$ cat src/rtl/sid_pkg.sv
`default_nettype none
// ============================================================================
// Module      : sid_pkg
// Description : Shared widths, types and sample-format helper for the SID
//               audio output path (mos6581 -> sid_i2s_tx).
// Revision    : 1.0  initial release
// ----------------------------------------------------------------------------
// Contents    : SID_SAMPLE_W   - width of one mixed SID sample
//               I2S_FRAME_BITS - BCLK periods per stereo I2S frame
//               I2S_SLOT_BITS  - BCLK periods per left/right slot
//               sid_sample_t, i2s_bit_idx_t, sid_to_twos()
// ============================================================================
package sid_pkg;

    localparam int SID_SAMPLE_W   = 16;
    localparam int I2S_FRAME_BITS = 32;
    localparam int I2S_SLOT_BITS  = 16;

    typedef logic [SID_SAMPLE_W-1:0]            sid_sample_t;
    typedef logic [$clog2(I2S_FRAME_BITS)-1:0]  i2s_bit_idx_t;

    // Offset-binary and two's complement differ only in the sign bit.
    function automatic sid_sample_t sid_to_twos(input sid_sample_t x,
                                                input logic        offset_bin);
        return {x[SID_SAMPLE_W-1] ^ offset_bin, x[SID_SAMPLE_W-2:0]};
    endfunction

endpackage
`default_nettype wire

$ cat src/rtl/sid_clkdiv.sv
`default_nettype none
// ============================================================================
// Module      : sid_clkdiv
// Description : Bit-clock generator. Toggles bclk every DIV clk cycles and
//               flags the clk cycle in which each toggle happens.
// Revision    : 1.0  initial release
// ----------------------------------------------------------------------------
// Ports       : clk      in  system clock
//               n_reset  in  asynchronous active-low reset
//               bclk     out bit clock (registered), period 2*DIV clk
//               rise     out high in the cycle where bclk goes 0->1
//               fall     out high in the cycle where bclk goes 1->0
// ============================================================================
module sid_clkdiv #(
    parameter int DIV = 4
) (
    input  logic clk,
    input  logic n_reset,
    output logic bclk,
    output logic rise,
    output logic fall
);

    localparam int c_CNT_W = (DIV > 1) ? $clog2(DIV) : 1;
    localparam logic [c_CNT_W-1:0] c_CNT_LAST = c_CNT_W'(DIV - 1);

    logic [c_CNT_W-1:0] r_div_cnt;
    logic               r_bclk;
    logic               w_tick;

    assign w_tick = (r_div_cnt == c_CNT_LAST);

    always_ff @(posedge clk or negedge n_reset) begin
        if (!n_reset) begin
            r_div_cnt <= '0;
            r_bclk    <= 1'b0;
        end else if (w_tick) begin
            r_div_cnt <= '0;
            r_bclk    <= ~r_bclk;
        end else begin
            r_div_cnt <= r_div_cnt + 1'b1;
        end
    end

    // Strobes mark the cycle whose clock edge performs the toggle, so logic
    // clocked on that edge updates together with bclk.
    assign bclk = r_bclk;
    assign rise = w_tick & ~r_bclk;
    assign fall = w_tick &  r_bclk;

endmodule
`default_nettype wire

$ cat src/rtl/sid_i2s_tx.sv
`default_nettype none
// ============================================================================
// Module      : sid_i2s_tx
// Description : Philips I2S transmitter for the 16-bit SID mix. Holds one
//               pending sample and sends it mono-duplicated in both slots.
// Revision    : 1.0  initial release
// ----------------------------------------------------------------------------
// Ports       : clk          in  system clock
//               n_reset      in  asynchronous active-low reset
//               audio_in     in  [15:0] sample from mos6581 audio_out
//               sample_stb   in  one-clk pulse, captures audio_in
//               i2s_bclk     out bit clock
//               i2s_lrclk    out word select, 0 = left, 1 = right
//               i2s_sdata    out serial data, MSB first, changes on BCLK fall
//               frame_start  out one-clk pulse when a new word is loaded
//               underrun     out one-clk pulse, frame started without fresh data
//               overrun      out one-clk pulse, pending sample overwritten
// ============================================================================
module sid_i2s_tx
    import sid_pkg::*;
#(
    parameter int CLK_DIV    = 4,
    parameter int OFFSET_BIN = 1
) (
    input  logic                    clk,
    input  logic                    n_reset,
    input  logic [SID_SAMPLE_W-1:0] audio_in,
    input  logic                    sample_stb,
    output logic                    i2s_bclk,
    output logic                    i2s_lrclk,
    output logic                    i2s_sdata,
    output logic                    frame_start,
    output logic                    underrun,
    output logic                    overrun
);

    localparam i2s_bit_idx_t c_LAST_BIT  = i2s_bit_idx_t'(I2S_FRAME_BITS - 1);
    localparam i2s_bit_idx_t c_RIGHT_LR  = i2s_bit_idx_t'(I2S_SLOT_BITS - 1);
    localparam logic         c_OFFSET_EN = (OFFSET_BIN != 0);

    logic         w_bclk_fall;
    logic         w_unused_rise;

    i2s_bit_idx_t r_bit_cnt;
    sid_sample_t  r_pending;
    logic         r_pending_valid;
    sid_sample_t  r_tx_word;
    logic         r_sdata;
    logic         r_lrclk;
    logic         r_frame_start;
    logic         r_underrun;
    logic         r_overrun;

    logic         w_load;
    i2s_bit_idx_t w_bit_next;
    sid_sample_t  w_word_next;

    sid_clkdiv #(
        .DIV (CLK_DIV)
    ) u_clkdiv (
        .clk     (clk),
        .n_reset (n_reset),
        .bclk    (i2s_bclk),
        .rise    (w_unused_rise),
        .fall    (w_bclk_fall)
    );

    assign w_load     = w_bclk_fall && (r_bit_cnt == c_LAST_BIT);
    assign w_bit_next = r_bit_cnt + 1'b1;
    // On a load without fresh data the previous word is repeated.
    assign w_word_next = (w_load && r_pending_valid)
                       ? sid_to_twos(r_pending, c_OFFSET_EN)
                       : r_tx_word;

    always_ff @(posedge clk or negedge n_reset) begin
        if (!n_reset) begin
            r_bit_cnt       <= c_LAST_BIT;
            r_pending       <= '0;
            r_pending_valid <= 1'b0;
            r_tx_word       <= '0;
            r_sdata         <= 1'b0;
            r_lrclk         <= 1'b0;
            r_frame_start   <= 1'b0;
            r_underrun      <= 1'b0;
            r_overrun       <= 1'b0;
        end else begin
            r_frame_start <= w_load;
            r_underrun    <= w_load && !r_pending_valid;
            // A strobe coinciding with a load refills the slot just emptied,
            // so it is not an overrun.
            r_overrun     <= sample_stb && r_pending_valid && !w_load;

            if (sample_stb) begin
                r_pending       <= audio_in;
                r_pending_valid <= 1'b1;
            end else if (w_load) begin
                r_pending_valid <= 1'b0;
            end

            if (w_bclk_fall) begin
                r_bit_cnt <= w_bit_next;
                r_tx_word <= w_word_next;
                // Both slots carry the same word: bit position within the slot
                // is the low four bits of the count, MSB first (~n == 15-n).
                r_sdata   <= w_word_next[~w_bit_next[3:0]];
                // WS leads each slot's MSB by one BCLK.
                r_lrclk   <= (w_bit_next >= c_RIGHT_LR) && (w_bit_next != c_LAST_BIT);
            end
        end
    end

    assign i2s_lrclk   = r_lrclk;
    assign i2s_sdata   = r_sdata;
    assign frame_start = r_frame_start;
    assign underrun    = r_underrun;
    assign overrun     = r_overrun;

endmodule
`default_nettype wire

$ cat config.mk
export PLATFORM = asap7
export DESIGN_NAME = sid_i2s_tx
export DESIGN_NICKNAME = d
export VERILOG_FILES = /design/src/rtl/sid_pkg.sv /design/src/rtl/sid_clkdiv.sv /design/src/rtl/sid_i2s_tx.sv
export SDC_FILE = /design/constraint.sdc
export NUM_CORES = 1
export LEC_CHECK = 0
export BUFFER_PORTS_ARGS = -buffer_cell BUFx4_ASAP7_75t_R
export CORE_MARGIN = 2.5
export CORE_UTILIZATION = 45
export CORNER = BC
export CTS_BUF_LIST = BUFx4_ASAP7_75t_R BUFx8_ASAP7_75t_R
export DETAILED_ROUTE_END_ITERATION = 10
export PLACE_DENSITY = 0.68
export SYNTH_ARGS = -nofsm -noshare
export SYNTH_HDL_FRONTEND = slang
export SYNTH_HIERARCHICAL = 1
export SYNTH_MINIMUM_KEEP_SIZE = 0
export SYNTH_SLANG_ARGS = --single-unit
$ cat constraint.sdc
# times in ps, capacitances in fF
create_clock -name clk -period 280 [get_ports clk]
set_input_delay 42 -clock clk [delete_from_list [all_inputs] [get_ports clk]]
set_output_delay 42 -clock clk [all_outputs]
set_load 3 [all_outputs]
### Word level (Yosys, flattened, before mapping)

Cells that the tools add are included.

| cells by class | value |
|---|---|
| add/subtract/negate cells | 2 |
| magnitude comparators | 2 |
| eq/ne operators | 3 |
| multiplexer cells | 6 |
| bitwise operators | 4 |
| reductions and logical operators | 9 |

Operators with widths:

| kind | count |
|---|---|
| 2-to-1 mux 16 bit | 1 |
| logical AND 1 bit | 6 |
| adder 5 x 1 -> 5 bit, second input constant | 1 |
| equality test 5 bit, second input constant | 1 |
| greater-or-equal comparator 5 x 4 -> 1 bit, second input constant | 1 |
| < comparator 4 x 5 -> 1 bit, second input constant | 1 |
| != test 5 bit, second input constant | 1 |
| binary-select mux 1 bit (select 4 bit) | 1 |
| inverter 4 bit | 1 |
| 2-to-1 mux 1 bit | 3 |
| adder 2 x 1 -> 2 bit, second input constant | 1 |
| equality test 2 bit, second input constant | 1 |
| logical NOT 1 bit | 2 |
| 2-to-1 mux 2 bit | 1 |
| inverter 1 bit | 2 |
| nonzero test 2 bit | 1 |
| bitwise AND 1 bit | 1 |

| storage, ports and cells | value |
|---|---|
| register bits after elaboration | 46 |
| bits of input ports | 19 |
| output and inout port bits | 6 |

### Logic depth before layout (Yosys ltp)

Gate-level depths: netlist of run 1.

| logic depth | value |
|---|---|
| depth after elaboration | 7 |
| gate-level depth with buffers | 11 |
| gate-level depth less buffers | 9 |

### By module

The synthesis of run 1 kept the hierarchy.

By module, submodules not included:

| module | times used | cells an instance | area an instance (µm²) |
|---|---|---|---|
| sid_i2s_tx | 1 | 184 | 29.991 |
| sid_clkdiv | 1 | 11 | 1.939 |

### Worst setup path before layout of run 1

No wires, ideal clock.

| path | value |
|---|---|
| path kind | register to register |
| from | register u_clkdiv.r_div_cnt[0] |
| to | register r_sdata, in the netlist i2s_sdata |
| data arrival time | 239.5 ps |
| data required time | 265.3 ps |
| slack | 25.9 ps |
| stages on the path, launching flop included | 12 |
| clock period less this slack | 254.1 ps |
| cell sequence | DFFASRHQNx1 > OR3x1 > INVx2 > BUFx2 > INVx1 > OR4x1 > BUFx6f > AND2x2 > OAI21x1 > AO221x1 > OA211x2 > OA22x2 |

| on the way | value |
|---|---|
| word-level cells in the longest chain between the ends | 7 |

Ends and longest elaborated chain:

| item | line | source |
|---|---|---|
| start, declared | sid_clkdiv.sv:27 | `logic [c_CNT_W-1:0] r_div_cnt;` |
| start signal, assigned | sid_clkdiv.sv:41 | `r_div_cnt <= r_div_cnt + 1'b1;` |
| equality test 2 bit * | sid_clkdiv.sv:31 | `assign w_tick = (r_div_cnt == c_CNT_LAST);` |
| bitwise AND 1 bit * | sid_clkdiv.sv:49 | `assign fall = w_tick & r_bclk;` |
| named net w_bclk_fall | sid_i2s_tx.sv:41 | `logic w_bclk_fall;` |
| logical AND 1 bit | sid_i2s_tx.sv:68 | `assign w_load = w_bclk_fall && (r_bit_cnt == c_LAST_BIT);` |
| logical AND 1 bit | sid_i2s_tx.sv:71 | `assign w_word_next = (w_load && r_pending_valid)` |
| 2-to-1 mux 16 bit | sid_i2s_tx.sv:72 | `? sid_to_twos(r_pending, c_OFFSET_EN)` |
| binary-select mux 1 bit (select 4 bit) | sid_i2s_tx.sv:105 | `r_sdata <= w_word_next[~w_bit_next[3:0]];` |
| 2-to-1 mux 1 bit (implied by the code) | sid_i2s_tx.sv:105 |  |
| end signal, assigned | sid_i2s_tx.sv:105 |  |
| end, declared | sid_i2s_tx.sv:48 | `logic r_sdata;` |

The timed path passes the listed nets; every way through them passes the cells marked *. The select of a mux whose other input is x is not followed.
A chain may end at the register's enable or synchronous reset.

### Worst setup path in the final report of run 1

Same ends and word-level chain as after synthesis.

==> results of run 1 <==
worst max-delay path by stage:
stage | startpoint | end | slack (ps) | cells after the start
after floorplan | u_clkdiv/r_div_cnt[0] | i2s_sdata | 26 | 11
final | u_clkdiv/r_div_cnt[0] | i2s_sdata | 21 | 9
after CTS | u_clkdiv/r_div_cnt[0] | i2s_sdata | 23 | 9
after detailed placement | u_clkdiv/r_div_cnt[0] | i2s_sdata | 27 | 9
after global placement | u_clkdiv/r_div_cnt[0] | i2s_sdata | 30 | 9
after global routing | u_clkdiv/r_div_cnt[0] | i2s_sdata | 13 | 9
sequential cells by signal, summed over array words and instances (netlist names):
name / cells
frame_start: 1
i2s_lrclk: 1
i2s_sdata: 1
overrun: 1
r_bit_cnt: 5
r_pending: 16
r_pending_valid: 1
r_tx_word: 16
u_clkdiv/bclk: 1
u_clkdiv/r_div_cnt: 2
underrun: 1
metrics by stage:
stage | power (mW) | instance area [sq um] | hold slack, ps | cells
final | 0.358 | 38.0 | 8.69 | 324
after global routing | 0.370 | 38.0 | 12.4 | 324
after CTS | 0.361 | 38.0 | 13.5 | 324
after detailed placement | 0.218 | 37.1 | 37.8 | 316
after global placement | 0.217 | 37.1 | 37.7 | 316
after floorplan | 0.203 | 33.8 | 16.2 | 238
routing by layer:
metal,wire length (um),vias to the layer above
M5,34,0
M2,205,1008
M7,0,-
M4,37,19
M3,224,75
M6,0,0
M1,-,716
power by group through the flow:
stage | registers, mW | clock network (mW) | logic (mW)
floorplan | 0.181 | 0 | 0.0211
global placement | 0.182 | 0 | 0.0351
detailed placement | 0.182 | 0 | 0.0354
CTS | 0.178 | 0.148 | 0.0354
global route | 0.178 | 0.155 | 0.0374
finish | 0.177 | 0.145 | 0.0354
layout make-up:
| type | instances | area, sq um |
|---|---|---|
| fillers | 371 | 29.8 |
| flip-flops and latches | 46 | 17.4 |
| multi-input cells | 118 | 12.3 |
| repair buffers | 29 | 2.89 |
| tie cells | 46 | 2.01 |
| well taps | 60 | 1.75 |
| clock buffers | 7 | 0.787 |
| inverters | 17 | 0.758 |
| clock inverters | 1 | 0.0583 |
critical path: stages (launching register included):
cell	delay (ps)
DFFASRHQNx1	57
OR3x1	28
INVx2	15
INVx1	16
OR4x1	35
BUFx3	26
AOI21x1	13
AO221x1	18
OA211x2	19
OA22x2	16
==> flow_summary.toml, run 1 <==
[outcome]
status = "completed"

[clocking]
cts.sinks = 46
post-cts-setup-buffer-count = 0
cts_tree = "built"
clock_path_buffers = 2
hold_buffers = 0
h-tree-depth = 2
clock_latency_ps = 43
clk_pin_slew_worst_paths_ps = 19
ctsResizeCount = 0
root_buffer = "BUFx4"
numCtsBuffers = 5

[placed_design]
routabilityCongestion = 0.540
place_ws_ps = 26.6
port_buffers = 24
post-dp-hpwl_um = 382

[grt]
grt_first_pass_wirelength_um = 823
use_m2_pct = 7.65
grt_use_total_pct = 3.51
grt_util_m4_pct = 1.46
grt_max_degree = 47
use_m3_pct = 6.18
grt.busiest_layer = "M2"
grt_pass1_vias = 1732
grt_overflow = 0

[sta]
final.setup_skew_ps = 2.84
tns_ps = 0
setup_ws_ps = 21.5
tightest_slew_ps = 104
layout_min_cycle_time_ps = 259
drv_slew = 0
max-slew-margin-rel_pct = 67.6
fin_crit_sh_pct = 92.3
max_freq_ghz = 3.87
hold_viol = 0
rsz0062_at_grt = "no"
setup_viol = 0

[floorplanning]
die-area_sq_um = 180
coreArea_sq_um = 67.8
ios = 25
rows = 30
die_w_um = 13.4
die_h_um = 13.4
initial_core_util_pct = 47.0

[worst_setup_path]
critPathLaunchType = "register"
critPathArrivalTime_ps = 287
r2r_start = "u_clkdiv/r_div_cnt[0]"
r2r_end = "i2s_sdata"
ff2ff_setup_slack_ps = 21
worstRegToRegCells = 9
cp_max_fo = 9
cp-end-kind = "register"
worstPathRequired_ps = 309
critPathKind = "register to register"

[power]
power_frac_comb_pct = 9.9
p_clk_share_pct = 40.6
seqPwrFrac_pct = 49.5
ir_drop_uv = 2540
swShare_pct = 28.5
p_per_area_nw_per_um2 = 9430
switching_power_uw = 102
p_int_uw = 256
p_leak_nw = 17.9

[hold_path]
hold_class = "primary input to async pin"

[yosys]
yosys_warnings = 33
syn_avg_cell_area_sq_um = 0.164
syn_inst = 194
syn_area_sq_um = 31.8

[final_layout]
layout.nets = 282
drive_above_1_share_pct = 31.1
n_antenna_cell = 0
fin_util_pct = 56.0
area_growth_syn_to_layout_pct = 19.2
layout_common_cells = "DFFASRHQNx1 (46), TIEHIx1 (46), BUFx4 (30)"

[routing]
dr_total_vias = 1818
drc_errors = 0
drtIter0Drc = 54
drtPass1Iterations = 3
ant_nets = 0
wl_per_cell_um = 1.55
routed_wl_um = 502
routed_via_density = 5.61

[flow_run]
maxCapViolCount = 0
Power figures use the tool's default switching activity.
==> run 2, diff against run 1 <==
CTS_BUF_LIST = BUFx4_ASAP7_75t_R   (was BUFx4_ASAP7_75t_R BUFx8_ASAP7_75t_R)
==> flow_summary.toml, run 2 (synthesis results as in run 1) <==
[worst_setup_path]
worstRegToRegCells = 9
cp-end-kind = "register"
cp_max_fo = 9
worstPathRequired_ps = 309
critPathLaunchType = "register"
crit_chain = "OR3x1 > INVx2 > INVx1 > OR4x1 > BUFx3 > AOI21x1 > AO221x1 > OA211x2 > OA22x2"
r2r_start = "u_clkdiv/r_div_cnt[0]"
ff2ff_setup_slack_ps = 22
crit_buf_inv = 3
critPathTopFamily = "compound AO/OA/AOI/OAI gates"
crit_slowest_cell = "DFFASRHQNx1"
worst-path-stages = 9
critPathArrivalTime_ps = 287
r2r_end = "i2s_sdata"
max_stage_delay_ps = 57
critPathKind = "register to register"

[grt]
grt_use_total_pct = 3.52
grt_pass1_vias = 1727
grt_first_pass_wirelength_um = 825
grt_max_degree = 47
grt_overflow = 0

[final_layout]
n_antenna_cell = 0
drive_above_1_share_pct = 31.1
area_growth_syn_to_layout_pct = 18.9
biggestRegsByFlops = "r_pending: 16 flops, r_tx_word: 16 flops, r_bit_cnt: 5 flops"
layout_common_cells = "DFFASRHQNx1 (46), TIEHIx1 (46), BUFx4 (30)"
fin_util_pct = 55.8
layout.nets = 282
n_fill_cell = 369
multi_input_comb_area_sq_um = 12.3
final-seq-area_sq_um = 17.4

[outcome]
status = "completed"

[sta]
final.setup_skew_ps = 3.42
drv_slew = 0
max-slew-margin-rel_pct = 67.6
layout_min_cycle_time_ps = 258
max_freq_ghz = 3.87
timing.hold.ws_ps = 8.72
hold_viol = 0
rsz0062_at_grt = "no"
setup_viol = 0
fin_crit_sh_pct = 92.3
tns_ps = 0
tightest_slew_ps = 104

[clocking]
post-cts-setup-buffer-count = 0
cts_tree = "built"
ctsResizeCount = 0
hold_buffers = 0
h-tree-depth = 2
clock_latency_ps = 43
numCtsBuffers = 5
clk_pin_slew_worst_paths_ps = 19
root_buffer = "BUFx4"
cts.sinks = 46
clock_path_buffers = 2

[power]
p_per_area_nw_per_um2 = 9080
p_leak_nw = 17.8
ir_drop_uv = 2510

[routing]
m3_wirelength_um = 224
dr_total_vias = 1818
drtPass1Iterations = 3
m2_length_um = 205
ant_nets = 0
routed_via_density = 5.61
drc_errors = 0
wl_per_cell_um = 1.55
drtIter0Drc = 57
wl_m4_um = 37
routed_wl_um = 502

[floorplanning]
rows = 30
ios = 25
die-area_sq_um = 180
die_h_um = 13.4
coreArea_sq_um = 67.8
initial_core_util_pct = 47.0
die_w_um = 13.4

[hold_path]
hold_class = "primary input to async pin"

[placed_design]
post-dp-hpwl_um = 382
port_buffers = 24
routabilityCongestion = 0.540

[flow_run]
maxCapViolCount = 0
-- run 2: changes by cell type in the layout (fill, tap and decap cells not counted) --
cell and change:
BUFx8 -1, INVx2 +1
-- run 2: per-layer routing --
| layer | vias to the layer above | track usage [%] | part of all wire [%] |
|---|---|---|---|
| M1 | 716 | - | - |
| M6 | 0 | 0 | 0 |
| M7 | - | 0 | 0 |
| M2 | 1002 | 7.75 | 41 |
| M3 | 81 | 6.14 | 45 |
| M5 | 0 | 2.05 | 6.8 |
| M4 | 19 | 1.46 | 7.4 |
-- run 2: final cells by class --
cell class                 instances  share of cell area [%]
clock inverter                     2                   0.308
multi-input combinational        118                    32.4
tap                               60                    4.62
clock buffer                       6                    1.62
sequential                        46                    46.1
inverter                          17                    2.00
tie                               46                    5.32
timing repair buffer              29                    7.63
-- run 2: stage by stage --
stage | setup WS [ps] | area [sq um] | power [mW] | instances
final | 21.5 | 37.8 | 0.344 | 324
after global routing | 13.1 | 37.8 | 0.357 | 324
after CTS | 22.6 | 37.8 | 0.347 | 324
after detailed placement | 26.6 | 37.1 | 0.218 | 316
after global placement | 30.1 | 37.1 | 0.217 | 316
after floorplan | 25.9 | 33.8 | 0.203 | 238
-- run 2: report_power, final --
group | internal, mW | total [mW] | switching (mW)
Sequential | 0.171 | 0.177 | 0.00589
Clock | 0.0537 | 0.131 | 0.0772
Combinational | 0.0160 | 0.0354 | 0.0194
Total | 0.241 | 0.344 | 0.103
-- run 2: how the worst max path moves through the flow --
stage / to / start
after floorplan: i2s_sdata / u_clkdiv/r_div_cnt[0]
after detailed placement: i2s_sdata / u_clkdiv/r_div_cnt[0]
after global routing: i2s_sdata / u_clkdiv/r_div_cnt[0]
after CTS: i2s_sdata / u_clkdiv/r_div_cnt[0]
final: i2s_sdata / u_clkdiv/r_div_cnt[0]
after global placement: i2s_sdata / u_clkdiv/r_div_cnt[0]
==> run 3, diff against run 2 <==
GPL_TIMING_DRIVEN = 0   (was not set)
HOLD_SLACK_MARGIN = 5.0   (was not set)
==> flow_summary.toml, run 3 (synthesis results as in run 1) <==
[worst_setup_path]
worstPathRequired_ps = 311
critPathKind = "register to register"
critPathLaunchType = "register"
worstRegToRegCells = 11
critPathArrivalTime_ps = 299
cp-end-kind = "register"
cp_max_fo = 8

[routing]
dr_total_vias = 1863
wl_m4_um = 37
drc_errors = 0
wl_per_cell_um = 1.53
ant_nets = 0
routed_wl_um = 502
routed_via_density = 5.66
drtPass1Iterations = 3
drtIter0Drc = 104
m3_wirelength_um = 227
m2_length_um = 202

[sta]
tightest_slew_ps = 84.3
setup_ws_ps = 11.8
layout_min_cycle_time_ps = 268
fin_crit_sh_pct = 95.8
rsz0062_at_grt = "no"
max_freq_ghz = 3.73
final.setup_skew_ps = 3.08
setup_viol = 0
tns_ps = 0
max-slew-margin-rel_pct = 73.7
drv_slew = 0
hold_viol = 0

[clocking]
post-cts-setup-buffer-count = 0
cts_tree = "built"
clock_path_buffers = 2
h-tree-depth = 2
numCtsBuffers = 5
hold_buffers = 0
cts.sinks = 46
clock_latency_ps = 43
ctsResizeCount = 0
clk_pin_slew_worst_paths_ps = 19
root_buffer = "BUFx4"

[outcome]
status = "completed"

[power]
power_uw = 344
p_per_area_nw_per_um2 = 8920
p_leak_nw = 19.0
ir_drop_uv = 2240

[final_layout]
n_antenna_cell = 0
biggestRegsByFlops = "r_pending: 16 flops, r_tx_word: 16 flops, r_bit_cnt: 5 flops"
layout_common_cells = "DFFASRHQNx1 (46), TIEHIx1 (46), BUFx4 (29)"
final-seq-area_sq_um = 17.4
layout.nets = 287
n_fill_cell = 366
area_growth_syn_to_layout_pct = 21.2
fin_util_pct = 56.9
drive_above_1_share_pct = 32.3
multi_input_comb_area_sq_um = 12.3
fin_cells = 329

[grt]
grt.busiest_layer = "M2"
grt_util_m4_pct = 1.44
use_m3_pct = 6.33
grt_overflow = 0
grt_first_pass_wirelength_um = 821
grt_use_total_pct = 3.60
grt_pass1_vias = 1707
grt_max_degree = 47
use_m2_pct = 7.92

[floorplanning]
die_w_um = 13.4
ios = 25
initial_core_util_pct = 47.0
rows = 30
coreArea_sq_um = 67.8
die_h_um = 13.4
die-area_sq_um = 180

[placed_design]
dp_cells = 321
place_ws_ps = 13.8
port_buffers = 23
routabilityCongestion = 0.529
post-dp-hpwl_um = 381

[hold_path]
hold_class = "primary input to async pin"

[flow_run]
maxCapViolCount = 0
-- run 3: cell count changes in the layout (fill, tap and decap cells not counted) --
cell     previous run  this run
BUFx2               0         6
BUFx3               5         0
BUFx6f              0         4
BUFx12f             0         1
BUFx4              30        29
-- run 3: final timing paths --
path / startpoint / end / slack (ps)
max: u_clkdiv/r_div_cnt[0] / i2s_sdata / 12
min: n_reset / underrun / 12
max reg2reg: u_clkdiv/r_div_cnt[0] / i2s_sdata / 12
min reg2reg: r_tx_word[10] / r_tx_word[10] / 38
max in group asynchronous: n_reset / r_bit_cnt[1] / 227
min in group clk: audio_in[6] / r_pending[6] / 14
-- run 3: through the flow --
stage / hold WS [ps] / area, sq um
3_3_place_gp: 37.4 / 37.9
5_1_grt: 10.9 / 38.6
2_1_floorplan: 16.2 / 33.8
6_report: 11.9 / 38.6
4_1_cts: 12.8 / 38.6
3_5_place_dp: 37.8 / 37.9
-- run 3: routing by layer --
| layer | up-vias | share of wire, % |
|---|---|---|
| M7 | - | 0 |
| M6 | 0 | 0 |
| M5 | 0 | 6.8 |
| M4 | 23 | 7.4 |
| M3 | 88 | 45 |
| M2 | 1026 | 40 |
| M1 | 726 | - |
-- run 3: critical path, stage by stage, from the launching register on --
cell and delay (ps):
DFFASRHQNx1 57, OR3x1 28, INVx2 5, BUFx2 21
INVx1 16, OR4x1 29, BUFx6f 17, AND2x2 18
OAI21x1 9, AO221x1 21, OA211x2 19, OA22x2 16
-- run 3: where the power goes --
part           leakage, nW  internal, mW  switching (mW)
Combinational         13.5        0.0164          0.0199
Clock                0.522        0.0537          0.0768
Sequential            4.99         0.172         0.00584
Total                 19.0         0.242           0.103
-- run 3: area by class of cell --
type | instances | share of cell area [%]
Clock buffer | 6 | 1.59
Clock inverter | 2 | 0.302
Sequential cell | 46 | 45.2
Timing Repair Buffer | 23 | 6.08
Tie cell | 46 | 5.21
Tap cell | 60 | 4.53
Multi-Input combinational cell | 118 | 31.8
Buffer | 11 | 3.32
Inverter | 17 | 1.96
